$ cat config.mk
export PLATFORM = asap7
export DESIGN_NAME = nonce_dispatcher_flat
export DESIGN_NICKNAME = d
export VERILOG_FILES = /design/src/rtl/nonce_dispatcher_if.sv /design/src/rtl/nonce_dispatcher.sv /design/src/flat_wrapper.sv
export SDC_FILE = /design/constraint.sdc
export NUM_CORES = 1
export LEC_CHECK = 0
export BUFFER_PORTS_ARGS = -buffer_cell BUFx2_ASAP7_75t_R
export CAP_MARGIN = 20
export CORE_ASPECT_RATIO = 1.25
export CORE_UTILIZATION = 56
export CORNER = TC
export DETAILED_ROUTE_END_ITERATION = 10
export MAX_ROUTING_LAYER = M5
export PLACE_DENSITY_LB_ADDON = 0.2
export SYNTH_ARGS = -nofsm -noshare
export SYNTH_HDL_FRONTEND = slang
export SYNTH_SLANG_ARGS = --single-unit
export TNS_END_PERCENT = 20
$ cat constraint.sdc
# times in ps, capacitances in fF
create_clock -name clk -period 630 [get_ports clk]
set_input_delay 0 -clock clk [delete_from_list [all_inputs] [get_ports clk]]
set_output_delay 0 -clock clk [all_outputs]
set_load 1 [all_outputs]
$ cat src/rtl/nonce_dispatcher_if.sv
// Dispatch, result and found-nonce channels
// between the nonce dispatcher and the hash pipeline.
interface nonce_dispatcher_if;
   logic        disp_valid;
   logic [31:0] disp_nonce;
   logic        disp_ready;
   logic        res_valid;
   logic        res_pass;
   logic        found_valid;
   logic [31:0] found_nonce;
   logic        found_ready;

   modport master (
      output disp_valid,
      output disp_nonce,
      input  disp_ready,
      input  res_valid,
      input  res_pass,
      output found_valid,
      output found_nonce,
      input  found_ready
   );

   modport slave (
      input  disp_valid,
      input  disp_nonce,
      output disp_ready,
      output res_valid,
      output res_pass,
      input  found_valid,
      input  found_nonce,
      output found_ready
   );
endinterface

$ cat src/rtl/nonce_dispatcher.sv
// Issues a nonce range to a hash pipeline, retires
// in-order results and queues passing nonces.
module nonce_dispatcher #(
   parameter int MAX_INFLIGHT = 64,
   parameter int FOUND_DEPTH  = 4
) (
   input  logic               clk,
   input  logic               rst_n,
   input  logic               start,
   input  logic [31:0]        nonce_base,
   input  logic [31:0]        nonce_count,
   input  logic               abort,
   nonce_dispatcher_if.master bus,
   output logic               busy,
   output logic               done,
   output logic               overflow
);
   localparam int IW = $clog2(MAX_INFLIGHT) + 1;
   localparam int AW = $clog2(FOUND_DEPTH);

   typedef enum logic [1:0] {
      IDLE,
      RUN,
      DRAIN
   } state_t;

   state_t        state;
   state_t        state_nx;
   logic [31:0]   base;
   logic [32:0]   count;
   logic [32:0]   issued;
   logic [31:0]   retired;
   logic [IW-1:0] inflight;
   logic [IW-1:0] inflight_nx;
   logic [31:0]   fifo [FOUND_DEPTH];
   logic [AW:0]   wr_ptr;
   logic [AW:0]   rd_ptr;
   logic          disp_fire;
   logic          res_fire;
   logic          push;
   logic          pop;
   logic          wr_en;
   logic          full;
   logic          empty;
   logic          last;

   assign empty = wr_ptr == rd_ptr;
   assign full  = (wr_ptr[AW] != rd_ptr[AW]) &&
                  (wr_ptr[AW-1:0] == rd_ptr[AW-1:0]);

   // abort withdraws the offer in the same cycle
   assign bus.disp_valid = (state == RUN) && !abort &&
                           (issued < count) &&
                           (inflight < IW'(MAX_INFLIGHT));
   assign bus.disp_nonce = bus.disp_valid ?
                           base + issued[31:0] : '0;

   assign disp_fire = bus.disp_valid && bus.disp_ready;
   assign res_fire  = bus.res_valid && (inflight != '0);
   assign push      = res_fire && bus.res_pass;
   assign pop       = !empty && bus.found_ready;
   assign wr_en     = push && (!full || pop);
   assign last      = disp_fire && (issued + 33'd1 == count);

   assign inflight_nx = inflight + IW'(disp_fire)
                                 - IW'(res_fire);

   assign bus.found_valid = !empty;
   assign bus.found_nonce = empty ? '0 :
                            fifo[rd_ptr[AW-1:0]];
   assign busy = state != IDLE;

   always_comb begin
      state_nx = state;
      unique case (state)
         IDLE:    if (start) state_nx = RUN;
         RUN:     if (last || abort) state_nx = DRAIN;
         DRAIN:   if (inflight_nx == '0) state_nx = IDLE;
         default: state_nx = IDLE;
      endcase
   end

   always_ff @(posedge clk or negedge rst_n) begin
      if (!rst_n) begin
         state    <= IDLE;
         base     <= '0;
         count    <= '0;
         issued   <= '0;
         retired  <= '0;
         inflight <= '0;
         done     <= 1'b0;
      end else begin
         state <= state_nx;
         done  <= (state == DRAIN) && (state_nx == IDLE);
         if (state == IDLE) begin
            if (start) begin
               base     <= nonce_base;
               count    <= (nonce_count == '0) ?
                           33'h1_0000_0000 :
                           {1'b0, nonce_count};
               issued   <= '0;
               retired  <= '0;
               inflight <= '0;
            end
         end else begin
            if (disp_fire) issued <= issued + 33'd1;
            if (res_fire) retired <= retired + 32'd1;
            inflight <= inflight_nx;
         end
      end
   end

   // results retire in dispatch order, so base+retired names them
   always_ff @(posedge clk) begin
      if (wr_en) fifo[wr_ptr[AW-1:0]] <= base + retired;
   end

   always_ff @(posedge clk or negedge rst_n) begin
      if (!rst_n) begin
         wr_ptr   <= '0;
         rd_ptr   <= '0;
         overflow <= 1'b0;
      end else begin
         if (pop) rd_ptr <= rd_ptr + 1'b1;
         if (wr_en) wr_ptr <= wr_ptr + 1'b1;
         if (state == IDLE && start)
            overflow <= 1'b0;
         else if (push && full && !pop)
            overflow <= 1'b1;
      end
   end
endmodule

$ cat src/flat_wrapper.sv
// flat-port wrapper written by rule: the top's interface ports become plain ports
module nonce_dispatcher_flat 
#(
   parameter int MAX_INFLIGHT = 64,
   parameter int FOUND_DEPTH  = 4
)
  (clk, rst_n, start, nonce_base, nonce_count, abort, busy, done, overflow, bus_disp_valid, bus_disp_nonce, bus_disp_ready, bus_res_valid, bus_res_pass, bus_found_valid, bus_found_nonce, bus_found_ready);
  nonce_dispatcher_if bus_i ();
  input  logic clk;
  input  logic rst_n;
  input  logic start;
  input  logic [31:0] nonce_base;
  input  logic [31:0] nonce_count;
  input  logic abort;
  output logic busy;
  output logic done;
  output logic overflow;
  output wire logic [$bits(bus_i.disp_valid)-1:0] bus_disp_valid;
  output wire logic [$bits(bus_i.disp_nonce)-1:0] bus_disp_nonce;
  input wire logic [$bits(bus_i.disp_ready)-1:0] bus_disp_ready;
  input wire logic [$bits(bus_i.res_valid)-1:0] bus_res_valid;
  input wire logic [$bits(bus_i.res_pass)-1:0] bus_res_pass;
  output wire logic [$bits(bus_i.found_valid)-1:0] bus_found_valid;
  output wire logic [$bits(bus_i.found_nonce)-1:0] bus_found_nonce;
  input wire logic [$bits(bus_i.found_ready)-1:0] bus_found_ready;
  assign bus_disp_valid = bus_i.disp_valid;
  assign bus_disp_nonce = bus_i.disp_nonce;
  assign bus_i.disp_ready = bus_disp_ready;
  assign bus_i.res_valid = bus_res_valid;
  assign bus_i.res_pass = bus_res_pass;
  assign bus_found_valid = bus_i.found_valid;
  assign bus_found_nonce = bus_i.found_nonce;
  assign bus_i.found_ready = bus_found_ready;
  nonce_dispatcher #(.MAX_INFLIGHT(MAX_INFLIGHT), .FOUND_DEPTH(FOUND_DEPTH)) u_core (.clk(clk), .rst_n(rst_n), .start(start), .nonce_base(nonce_base), .nonce_count(nonce_count), .abort(abort), .bus(bus_i), .busy(busy), .done(done), .overflow(overflow));
endmodule
==> flow_summary.yaml, run 1 <==
sta:
  setup_ws_ps: -6.42
  timing.final.crit_period_ps: 636
  hold_violations: 0
  slew_headroom: 0.203
  fin_worst_skew_ps: 9.66
  hold_slack_ps: 3.20
  max_slew.worst_pin.slew_ps: 255
  finalSetupViolCount: 1
  fin_crit_sh: 1.01
  max_freq_mhz: 1570
  final_max_slew_viol_count: 0
  rsz0062_at_grt: "yes"
  finalSetupTns_ps: -6.42
finish:
  antennaDiodeCount: 0
  nNetsFinal: 2679
  fin_cells: 2791
  fill_cells: 2350
  drive_gt1_frac: 0.488
  syn_to_final_growth_pct: 17.6
route:
  drt_wl_total_um: 5980
  drc: 0
  drt_pre_antenna_iters: 4
  vias_per_cell: 7.29
  m4WireLength_um: 477
  drt-initial-drc-count: 458
  vias: 20351
  m3_length_um: 3250
  wl_m2_um: 2070
  antenna_left: 0
  post_drt_wl_per_cell_um: 2.14
critical_path:
  path_class: "reg -> out"
  path_buf_inv: 1
  critical_path.max_fanout: 4
  crit_chain: "OR2x2, FAx1, FAx1, MAJx2, MAJx2, OA211x2, OA31x2, OA31x2, OA21x2, OR2x6, OA21x2, OA211x2, OR5x1, AND3x1, OA21x2, BUFx3"
  critical-path-top-cell-by-count: "OA21x2"
  cp_slowest_cell: "DFFASRHQNx1"
  cpPeakStageDelay_ps: 68
  crit_family: "compound AO/OA/AOI/OAI gates"
  worstPathRequired_ps: 630
  setup.worst_path.start_class: "register"
  worstPathArrival_ps: 636
  endpoint_kind: "output pin"
yosys:
  yosysSeqAreaShare: 0.346
  yosys.area.top_type: "DFFASRHQNx1"
  synth_top_area_share: 0.207
  ys_ff_latch: 275
  ys_warn_count: 1
  netlist_instances: 2069
  ys_types: 46
  synthTopCellsByArea: "DFFASRHQNx1, DFFHQNx1, OA21x2"
  netlist_area_um2: 269
  yosys_most_used_dff: "DFFASRHQNx1"
  async_flop_share: 0.535
  avgSynthCellArea_um2: 0.130
hold_path:
  worstHoldPathType: "in -> async"
cts:
  cts_sinks: 275
  cts_tree: "done"
  clk_pin_slew_ps: 19
  root_buffer: "BUFx8"
  htree_levels: 1
  clk_latency_ps: 87
  clk_path_buf_depth: 3
  cts_buffers: 16
global_routing:
  grt_pass1_vias: 18801
  grt_usage: 0.162
  grt_pass1_wl_um: 9370
  grt-ovfl-total: 0
  grt_start_max_net_pins: 130
power_and_ir_drop:
  pwr-share-clk: 0.130
  seq_power_share: 0.318
  p_int_mw: 2.06
  p_comb_frac: 0.552
  ir_drop_uv: 4110
  power.leakage_nw: 263
  p_total_mw: 3.30
  p_per_area_nw_per_um2: 10400
  switching_power_mw: 1.24
  p_sw_frac: 0.376
die:
  die_h_um: 26.5
  rows: 90
  die-area_um2: 573
  die_x_um: 21.6
  core_region_area_um2: 475
  start_util: 0.567
  io_pins: 141
status:
  failed_checks: "setup timing"
  outcome: "finished with violations"
flow_run:
  max_cap_viol_count: 0
place:
  port-buffer-count: 140
  dp_cells: 2421
  dpl.hpwl_um: 3980
  gp_congestion: 0.677
registers in the layout, indices dropped and copies added, names as in the netlist:
register / count
u_core.state: 2
u_core.base: 32
u_core.fifo: 128
u_core.count: 33
u_core.overflow: 1
u_core.done: 1
u_core.issued: 33
u_core.wr_ptr: 3
u_core.retired: 32
u_core.inflight: 7
u_core.rd_ptr: 3
final timing paths:
check	startpoint	to	slack (ps)	cells past startpoint
max in group asynchronous	rst_n	u_core.retired[30]$_DFFE_PN0P_	552	6
max reg2reg	u_core.issued[0]$_DFFE_PN0P_	u_core.state[1]$_DFF_PN0_	33	13
max	u_core.base[0]$_DFFE_PN0P_	bus_disp_nonce[31]	-6	16
min reg2reg	u_core.count[32]$_DFFE_PN0P_	u_core.count[32]$_DFFE_PN0P_	63	1
min	rst_n	u_core.count[1]$_DFFE_PN0P_	3	6
min in group clk	nonce_base[0]	u_core.base[0]$_DFFE_PN0P_	4	6
Yosys cell counts, types with 4 or more instances:
cell type / count
AND3x1: 66
MAJx2: 75
NOR3x1: 6
OAI21x1: 34
OR5x1: 12
INVx1: 177
OR4x1: 23
OR2x2: 66
AO22x1: 7
OA22x2: 5
NOR2x1: 87
AO32x1: 11
OA211x2: 89
OR3x1: 58
DFFHQNx1: 128
AOI211x1: 4
OA21x2: 221
AND2x2: 64
NAND2x1: 255
AND4x1: 9
XNOR2x2: 104
AO21x1: 135
AOI21x1: 10
DFFASRHQNx1: 147
FAx1: 5
AND5x1: 7
XOR2x2: 82
BUFx2: 155
timing repair:
action / 4_1_cts / 5_1_grt
hold buffers: 334 / 0
pin swaps: 14 / 4
endpoints found under the hold margin: 147 / 0
setup buffers: 9 / 0
endpoints found under the setup margin: 5 / 3
stage by stage:
stage,util,area (µm²),worst slack (ps)
6_report,0.666,317,-6.42
5_1_grt,0.666,317,-19.0
4_1_cts,0.666,316,-6.36
3_5_place_dp,0.597,284,38.0
3_3_place_gp,0.597,284,46.7
2_1_floorplan,-,276,0.0692
worst min-delay path, cell delays in order:
cell and delay, ps:
BUFx2 13, BUFx2 15, BUFx2 15, BUFx4 21, BUFx2 22, BUFx8 36
cell type report:
cell class / instances / area [µm²] / area share
Clock buffer: 21 / 6.77 / 0.0214
Clock inverter: 6 / 0.773 / 0.00244
Multi-Input combinational cell: 1456 / 157 / 0.495
Timing Repair Buffer: 529 / 39.9 / 0.126
Inverter: 177 / 7.74 / 0.0245
Sequential cell: 275 / 93.0 / 0.294
Tie cell: 147 / 6.43 / 0.0203
Tap cell: 180 / 5.25 / 0.0166
power groups by stage:
| stage | registers [mW] | logic (mW) | clock network, mW |
|---|---|---|---|
| after CTS | 1.05 | 1.81 | 0.431 |
| final | 1.05 | 1.82 | 0.428 |
| after detailed placement | 1.06 | 1.70 | 0 |
| after global placement | 1.06 | 1.69 | 0 |
| after floorplan | 0.958 | 1.55 | 0 |
| after global routing | 1.07 | 1.90 | 0.445 |
routing by layer:
metal  track usage  share of wire
M5          0.0262          0.030
M7               -              0
M6               -              0
M4          0.0193          0.080
M3           0.284           0.54
M2           0.270           0.35
kinds of logic (layout without fill, tap and decap cells):
logic type / count (synthesis) / count (layout) / share of synthesized area
xor gates and xnor gates: 187 / 187 / 0.111
buffers and inverters: 337 / 733 / 0.0727
AOI/OAI and AO/OA: 532 / 532 / 0.210
other: 1 / 147 / 0.000163
DFF: 275 / 275 / 0.346
and+or+nand+nor: 657 / 657 / 0.220
adders and majority gates: 80 / 80 / 0.0404
cells in the final DEF (no fill, tap or decap), types with 7 or more instances in the layout:
master and n:
OR3x1 58, MAJx2 75, AO22x1 7, AND2x2 63, OR5x1 12, AND5x1 7
AND3x1 66, AOI21x1 10, BUFx3 50, TIEHIx1 147, OR2x2 65, NAND2x1 255
AO21x1 134, NOR2x1 87, DFFASRHQNx1 147, OA21x2 221, INVx1 177, OA211x2 89
BUFx16f 14, OAI21x1 34, XNOR2x2 104, AO32x1 11, XOR2x2 82, BUFx2 471
OR4x1 23, DFFHQNx1 128, AND4x1 9
No activity file was read; power rests on OpenSTA's default activity.
==> run 2: changes to the inputs <==
- ABC_CLOCK_PERIOD_IN_PS: not set -> 630
- CORE_ASPECT_RATIO: 1.25 -> 1.5
==> run 2 against run 1 <==
  * The flow still finishes with violations (setup timing)
  * Total power shrank 0.81%
  * Global-route usage grew 0.10 points
  * Register-to-register slack lost 9 ps
  * Clock skew shrank 0.58 ps
  * Fmax shrank 0.81%
  * First-iteration DRC count shrank 9.4%
  * Critical path depth is the same
  * Clock power shrank 6.1%
  * Flip-flop and latch count is the same
  * Setup slack lost 5.2 ps
  * Sequential share of layout area shrank 0.065 points
  * Worst hold slack lost 0.55 ps
  * Largest cell class unchanged
==> flow_summary.yaml, run 2 (synthesis results as in run 1) <==
critical_path:
  setup.worst_path.start_class: "register"
  crit_chain: "OR2x2, FAx1, FAx1, MAJx2, MAJx2, OA211x2, OA31x2, OA31x2, OA21x2, OR2x2, OA21x2, OA211x2, OR5x1, AND3x1, OA21x2, BUFx3"
  endpoint_kind: "output pin"
  crit_family: "compound AO/OA/AOI/OAI gates"
  critical_path.max_fanout: 4
  worstPathRequired_ps: 630
  cpPeakStageDelay_ps: 66
  path_buf_inv: 1
  cp_slowest_cell: "DFFASRHQNx1"
  critical-path-top-cell-by-count: "OA21x2"
  setup.worst_path.start: "u_core.base[0]$_DFFE_PN0P_"
  worstPathArrival_ps: 642
  r2r-start: "u_core.base[0]$_DFFE_PN0P_"
  path_class: "reg -> out"
status:
  outcome: "finished with violations"
  failed_checks: "setup timing"
die:
  io_pins: 141
  die_x_um: 19.9
  core_region_area_um2: 476
  die-area_um2: 574
  rows: 99
  die_h_um: 28.8
  start_util: 0.565
cts:
  cts_tree: "done"
  htree_levels: 1
  clk_path_buf_depth: 3
  root_buffer: "BUFx8"
  cts_sinks: 275
  clk_pin_slew_ps: 19
  clk_latency_ps: 88
  cts_buffers: 16
sta:
  final_max_slew_viol_count: 0
  fin_crit_sh: 1.02
  slew_headroom: 0.311
  max_freq_mhz: 1560
  fin_worst_skew_ps: 9.09
  finalSetupViolCount: 1
  timing.final.crit_period_ps: 642
  max_slew.worst_pin.slew_ps: 220
  rsz0062_at_grt: "yes"
  finalSetupTns_ps: -11.6
  hold_violations: 0
  setup_ws_ps: -11.6
place:
  gp_congestion: 0.676
  dp_cells: 2440
  dpl.hpwl_um: 4100
  port-buffer-count: 140
hold_path:
  worstHoldPathType: "in -> reg"
  hp-start: "nonce_count[5]"
route:
  post_drt_wl_per_cell_um: 2.14
  m3_length_um: 3300
  drt-initial-drc-count: 415
  vias_per_cell: 7.14
  drc: 0
  vias: 20072
  antenna_left: 0
  wl_m2_um: 2040
  drt_pre_antenna_iters: 5
  m4WireLength_um: 525
  drt_wl_total_um: 6010
global_routing:
  grt-ovfl-total: 0
  grt_usage: 0.163
  grt_pass1_wl_um: 9340
  grt_pass1_vias: 18805
  grt_start_max_net_pins: 130
power_and_ir_drop:
  p_int_mw: 2.04
  p_comb_frac: 0.557
  switching_power_mw: 1.23
  p_sw_frac: 0.377
  pwr-share-clk: 0.123
  power.leakage_nw: 263
  p_per_area_nw_per_um2: 10300
  seq_power_share: 0.320
  ir_drop_uv: 3890
finish:
  syn_to_final_growth_pct: 17.9
  final_util: 0.666
  largest_reg_flops: 128
  layout_common_cells: "BUFx2, NAND2x1, OA21x2"
  antennaDiodeCount: 0
  fin_cells: 2813
  final_common_cell: "BUFx2"
  drive_gt1_frac: 0.489
  nNetsFinal: 2683
flow_run:
  max_cap_viol_count: 0
-- run 2: cell count changes in the layout (fill, tap and decap cells not counted), sizes merged --
cell,before,now
INV,182,180
BUF,550,556
-- run 2: metrics by stage --
| stage | hold slack, ps | instance area (µm²) | total power, mW | setup slack (ps) |
|---|---|---|---|---|
| 3_5_place_dp | 25.0 | 284 | 2.76 | 30.6 |
| 4_1_cts | 0.0359 | 316 | 3.26 | -3.38 |
| 6_report | 2.64 | 317 | 3.27 | -11.6 |
| 3_3_place_gp | 24.6 | 284 | 2.74 | 40.3 |
| 2_1_floorplan | -21.2 | 276 | 2.51 | 0.0692 |
| 5_1_grt | 0.0451 | 317 | 3.38 | -28.9 |
-- run 2: final timing paths --
| check | endpoint | slack (ps) | cells past startpoint |
|---|---|---|---|
| worst max-delay path | bus_disp_nonce[31] | -12 | 16 |
| worst min-delay path | u_core.count[5]$_DFFE_PN0P_ | 3 | 6 |
| worst max register to register | u_core.fifo[0][31]$_DFFE_PP_ | 25 | 18 |
| worst min register to register | u_core.count[32]$_DFFE_PN0P_ | 63 | 1 |
| max in group asynchronous | u_core.count[29]$_DFFE_PN0P_ | 551 | 6 |
| min in group asynchronous | u_core.base[9]$_DFFE_PN0P_ | 9 | 6 |
-- run 2: worst min-delay path, delay by kind of cell --
kind                   cells  cell delay, ps
AO/OA/AOI/OAI              1              17
buffers and inverters      4              69
AND/OR/NAND/NOR            1              18
-- run 2: timing repair --
| action | in CTS | in global routing |
|---|---|---|
| endpoints found under the setup margin | 4 | 4 |
| hold endpoints to repair | 175 | 1 |
| setup buffers | 8 | 4 |
| pin swaps | 13 | 4 |
| hold buffers | 332 | 1 |
-- run 2: power groups by stage --
| stage | clock (mW) | sequential, mW | combinational [mW] |
|---|---|---|---|
| 2_1_floorplan | 0 | 0.958 | 1.55 |
| 3_3_place_gp | 0 | 1.06 | 1.68 |
| 3_5_place_dp | 0 | 1.06 | 1.70 |
| 4_1_cts | 0.403 | 1.05 | 1.81 |
| 5_1_grt | 0.418 | 1.06 | 1.90 |
| 6_report | 0.402 | 1.05 | 1.82 |
-- run 2: final cells by class --
| cell class | instances | area (µm²) |
|---|---|---|
| clock buffer | 23 | 6.21 |
| clock inverter | 4 | 0.685 |
| fill | 2386 | 159 |
| inverter | 177 | 7.74 |
| multi-input combinational | 1456 | 157 |
| sequential | 275 | 93.0 |
| tap | 198 | 5.77 |
| tie | 147 | 6.43 |
| timing repair buffer | 533 | 40.8 |
-- run 2: per-layer routing --
layer / vias to the layer above / share of wire / track usage
M7: - / 0 / -
M6: 0 / 0 / -
M5: 0 / 0.025 / 0.0239
M4: 128 / 0.087 / 0.0223
M3: 1043 / 0.55 / 0.293
M2: 11096 / 0.34 / 0.261
M1: 7805 / - / -
==> run 3: changes to the inputs <==
==> constraint.sdc (replaced) <==
# times in ps, capacitances in fF
create_clock -name clk -period 630 [get_ports clk]
set_input_delay 94.5 -clock clk [delete_from_list [all_inputs] [get_ports clk]]
set_output_delay 94.5 -clock clk [all_outputs]
set_load 1 [all_outputs]
==> run 3 against run 2 <==
  * The run still ends with setup timing unresolved
  * Die area unchanged
  * Clock-buffer cell count unchanged
  * Final cell count decreased by 12%
  * Global-route usage decreased by 1.3 points
  * Core utilization decreased by 5.0 points
  * Non-clock buffer count decreased by 326
  * Critical path depth unchanged
  * Clock skew increased by 2.0 ps
  * Critical path type unchanged
  * Critical endpoint unchanged
==> flow_summary.yaml, run 3 (synthesis results as in run 1) <==
power_and_ir_drop:
  switching_power_mw: 1.20
  power.leakage_nw: 241
  pwr-share-clk: 0.124
  p_sw_frac: 0.380
  seq_power_share: 0.328
  p_comb_frac: 0.548
  ir_drop_uv: 3740
  p_int_mw: 1.96
  p_per_area_nw_per_um2: 10700
global_routing:
  grt_pass1_wl_um: 8600
  grt_usage: 0.150
  grt_start_max_net_pins: 130
  grt-ovfl-total: 0
  grt_pass1_vias: 17201
sta:
  slew_headroom: 0.0137
  fin_worst_skew_ps: 11.0
  hold_violations: 0
  timing.final.crit_period_ps: 719
  finalSetupTns_ps: -531
  rsz0062_at_grt: "yes"
  max_freq_mhz: 1390
  final_max_slew_viol_count: 0
  setup_ws_ps: -88.9
  fin_crit_sh: 1.14
  finalSetupViolCount: 12
  max_slew.worst_pin.slew_ps: 316
critical_path:
  worstPathRequired_ps: 536
  setup.worst_path.start: "u_core.issued[0]$_DFFE_PN0P_"
  path_class: "reg -> out"
  setup.worst_path.start_class: "register"
  reg2reg_to: "u_core.done$_DFF_PN0_"
  ff2ff_path_depth: 19
  endpoint_kind: "output pin"
  reg2reg_setup_slack_ps: 13
  worstPathArrival_ps: 624
  critical_path.max_fanout: 3
  r2r-start: "u_core.issued[0]$_DFFE_PN0P_"
cts:
  cts_tree: "done"
  root_buffer: "BUFx8"
  clk_path_buf_depth: 3
  clk_latency_ps: 88
  clk_pin_slew_ps: 18
  holdBufCountCts: 0
  cts_buffers: 16
  htree_levels: 1
  cts_sinks: 275
die:
  die-area_um2: 574
  core_region_area_um2: 476
  die_x_um: 19.9
  rows: 99
  io_pins: 141
  die_h_um: 28.8
  start_util: 0.565
route:
  drt_pre_antenna_iters: 4
  drt-initial-drc-count: 405
  drt_wl_total_um: 5510
  vias: 18350
  vias_per_cell: 7.38
  antenna_left: 0
  drc: 0
  post_drt_wl_per_cell_um: 2.21
finish:
  fill_cells: 2585
  syn_to_final_growth_pct: 8.99
  nNetsFinal: 2357
  largest_reg_flops: 128
  antennaDiodeCount: 0
  drive_gt1_frac: 0.417
  layout_common_cells: "NAND2x1, OA21x2, INVx1"
  final_common_cell: "NAND2x1"
place:
  port-buffer-count: 140
  place_ws_ps: -9.50
  dpl.hpwl_um: 4080
  gp_congestion: 0.635
status:
  failed_checks: "setup timing"
  outcome: "finished with violations"
flow_run:
  max_cap_viol_count: 0
hold_path:
  worstHoldPathType: "in -> async"
-- run 3: worst max-delay path by stage --
stage / slack [ps] / cells after the start / to
finish: -89 / 16 / bus_disp_nonce[31]
global route: -109 / 16 / bus_disp_nonce[31]
CTS: -102 / 16 / bus_disp_nonce[31]
detailed placement: -10 / 16 / bus_disp_nonce[31]
global placement: -8 / 16 / bus_disp_nonce[31]
floorplan: -7 / 16 / bus_disp_nonce[31]
-- run 3: layer usage --
| layer | global-route usage | routed length, µm | vias up |
|---|---|---|---|
| M1 | - | - | 7153 |
| M2 | 0.249 | 1970 | 10297 |
| M3 | 0.265 | 2990 | 804 |
| M4 | 0.0148 | 393 | 96 |
| M5 | 0.0245 | 160 | 0 |
| M6 | - | 0 | 0 |
| M7 | - | 0 | - |
-- run 3: power by group through the flow --
stage,registers [mW],clock network (mW),logic (mW)
floorplan,0.958,0,1.55
global placement,1.04,0,1.71
detailed placement,1.05,0,1.72
CTS,1.03,0.392,1.73
global route,1.05,0.406,1.81
finish,1.03,0.390,1.73
-- run 3: metrics by stage --
stage / util / power [mW] / instance area, µm² / hold WS, ps / std cells
CTS: 0.615 / 3.16 / 293 / 23.0 / 2484
detailed placement: 0.599 / 2.77 / 285 / 59.7 / 2451
global route: 0.616 / 3.27 / 293 / 21.5 / 2488
floorplan: - / 2.51 / 276 / 56.4 / 2215
global placement: 0.599 / 2.75 / 285 / 59.6 / 2451
finish: 0.616 / 3.15 / 293 / 19.2 / 2488
-- run 3: what timing repair did --
item / in CTS / in global routing
endpoints found under the setup margin: 15 / 15
setup buffers: 5 / 4
gates resized for setup: 11 / 3
pin swaps: 22 / 10
-- run 3: layout make-up --
class	instances	area, µm²	share of cell area
Multi-Input combinational cell	1456	157	0.534
Sequential cell	275	93.0	0.317
Timing Repair Buffer	207	16.9	0.0577
Inverter	177	7.74	0.0264
Tie cell	147	6.43	0.0219
Clock buffer	23	6.02	0.0205
Tap cell	198	5.77	0.0197
Clock inverter	5	0.671	0.00229
-- run 3: critical path: stages, from the launching register on --
cell and delay [ps]:
DFFASRHQNx1 61, OR2x2 30, FAx1 37, FAx1 31
MAJx2 34, MAJx2 27, OA211x2 35, OA31x2 31
OA31x2 28, OA21x2 28, OR2x6 29, OA21x2 26
OA211x2 32, OR5x1 44, AND3x1 20, OA21x2 23
BUFx3 18
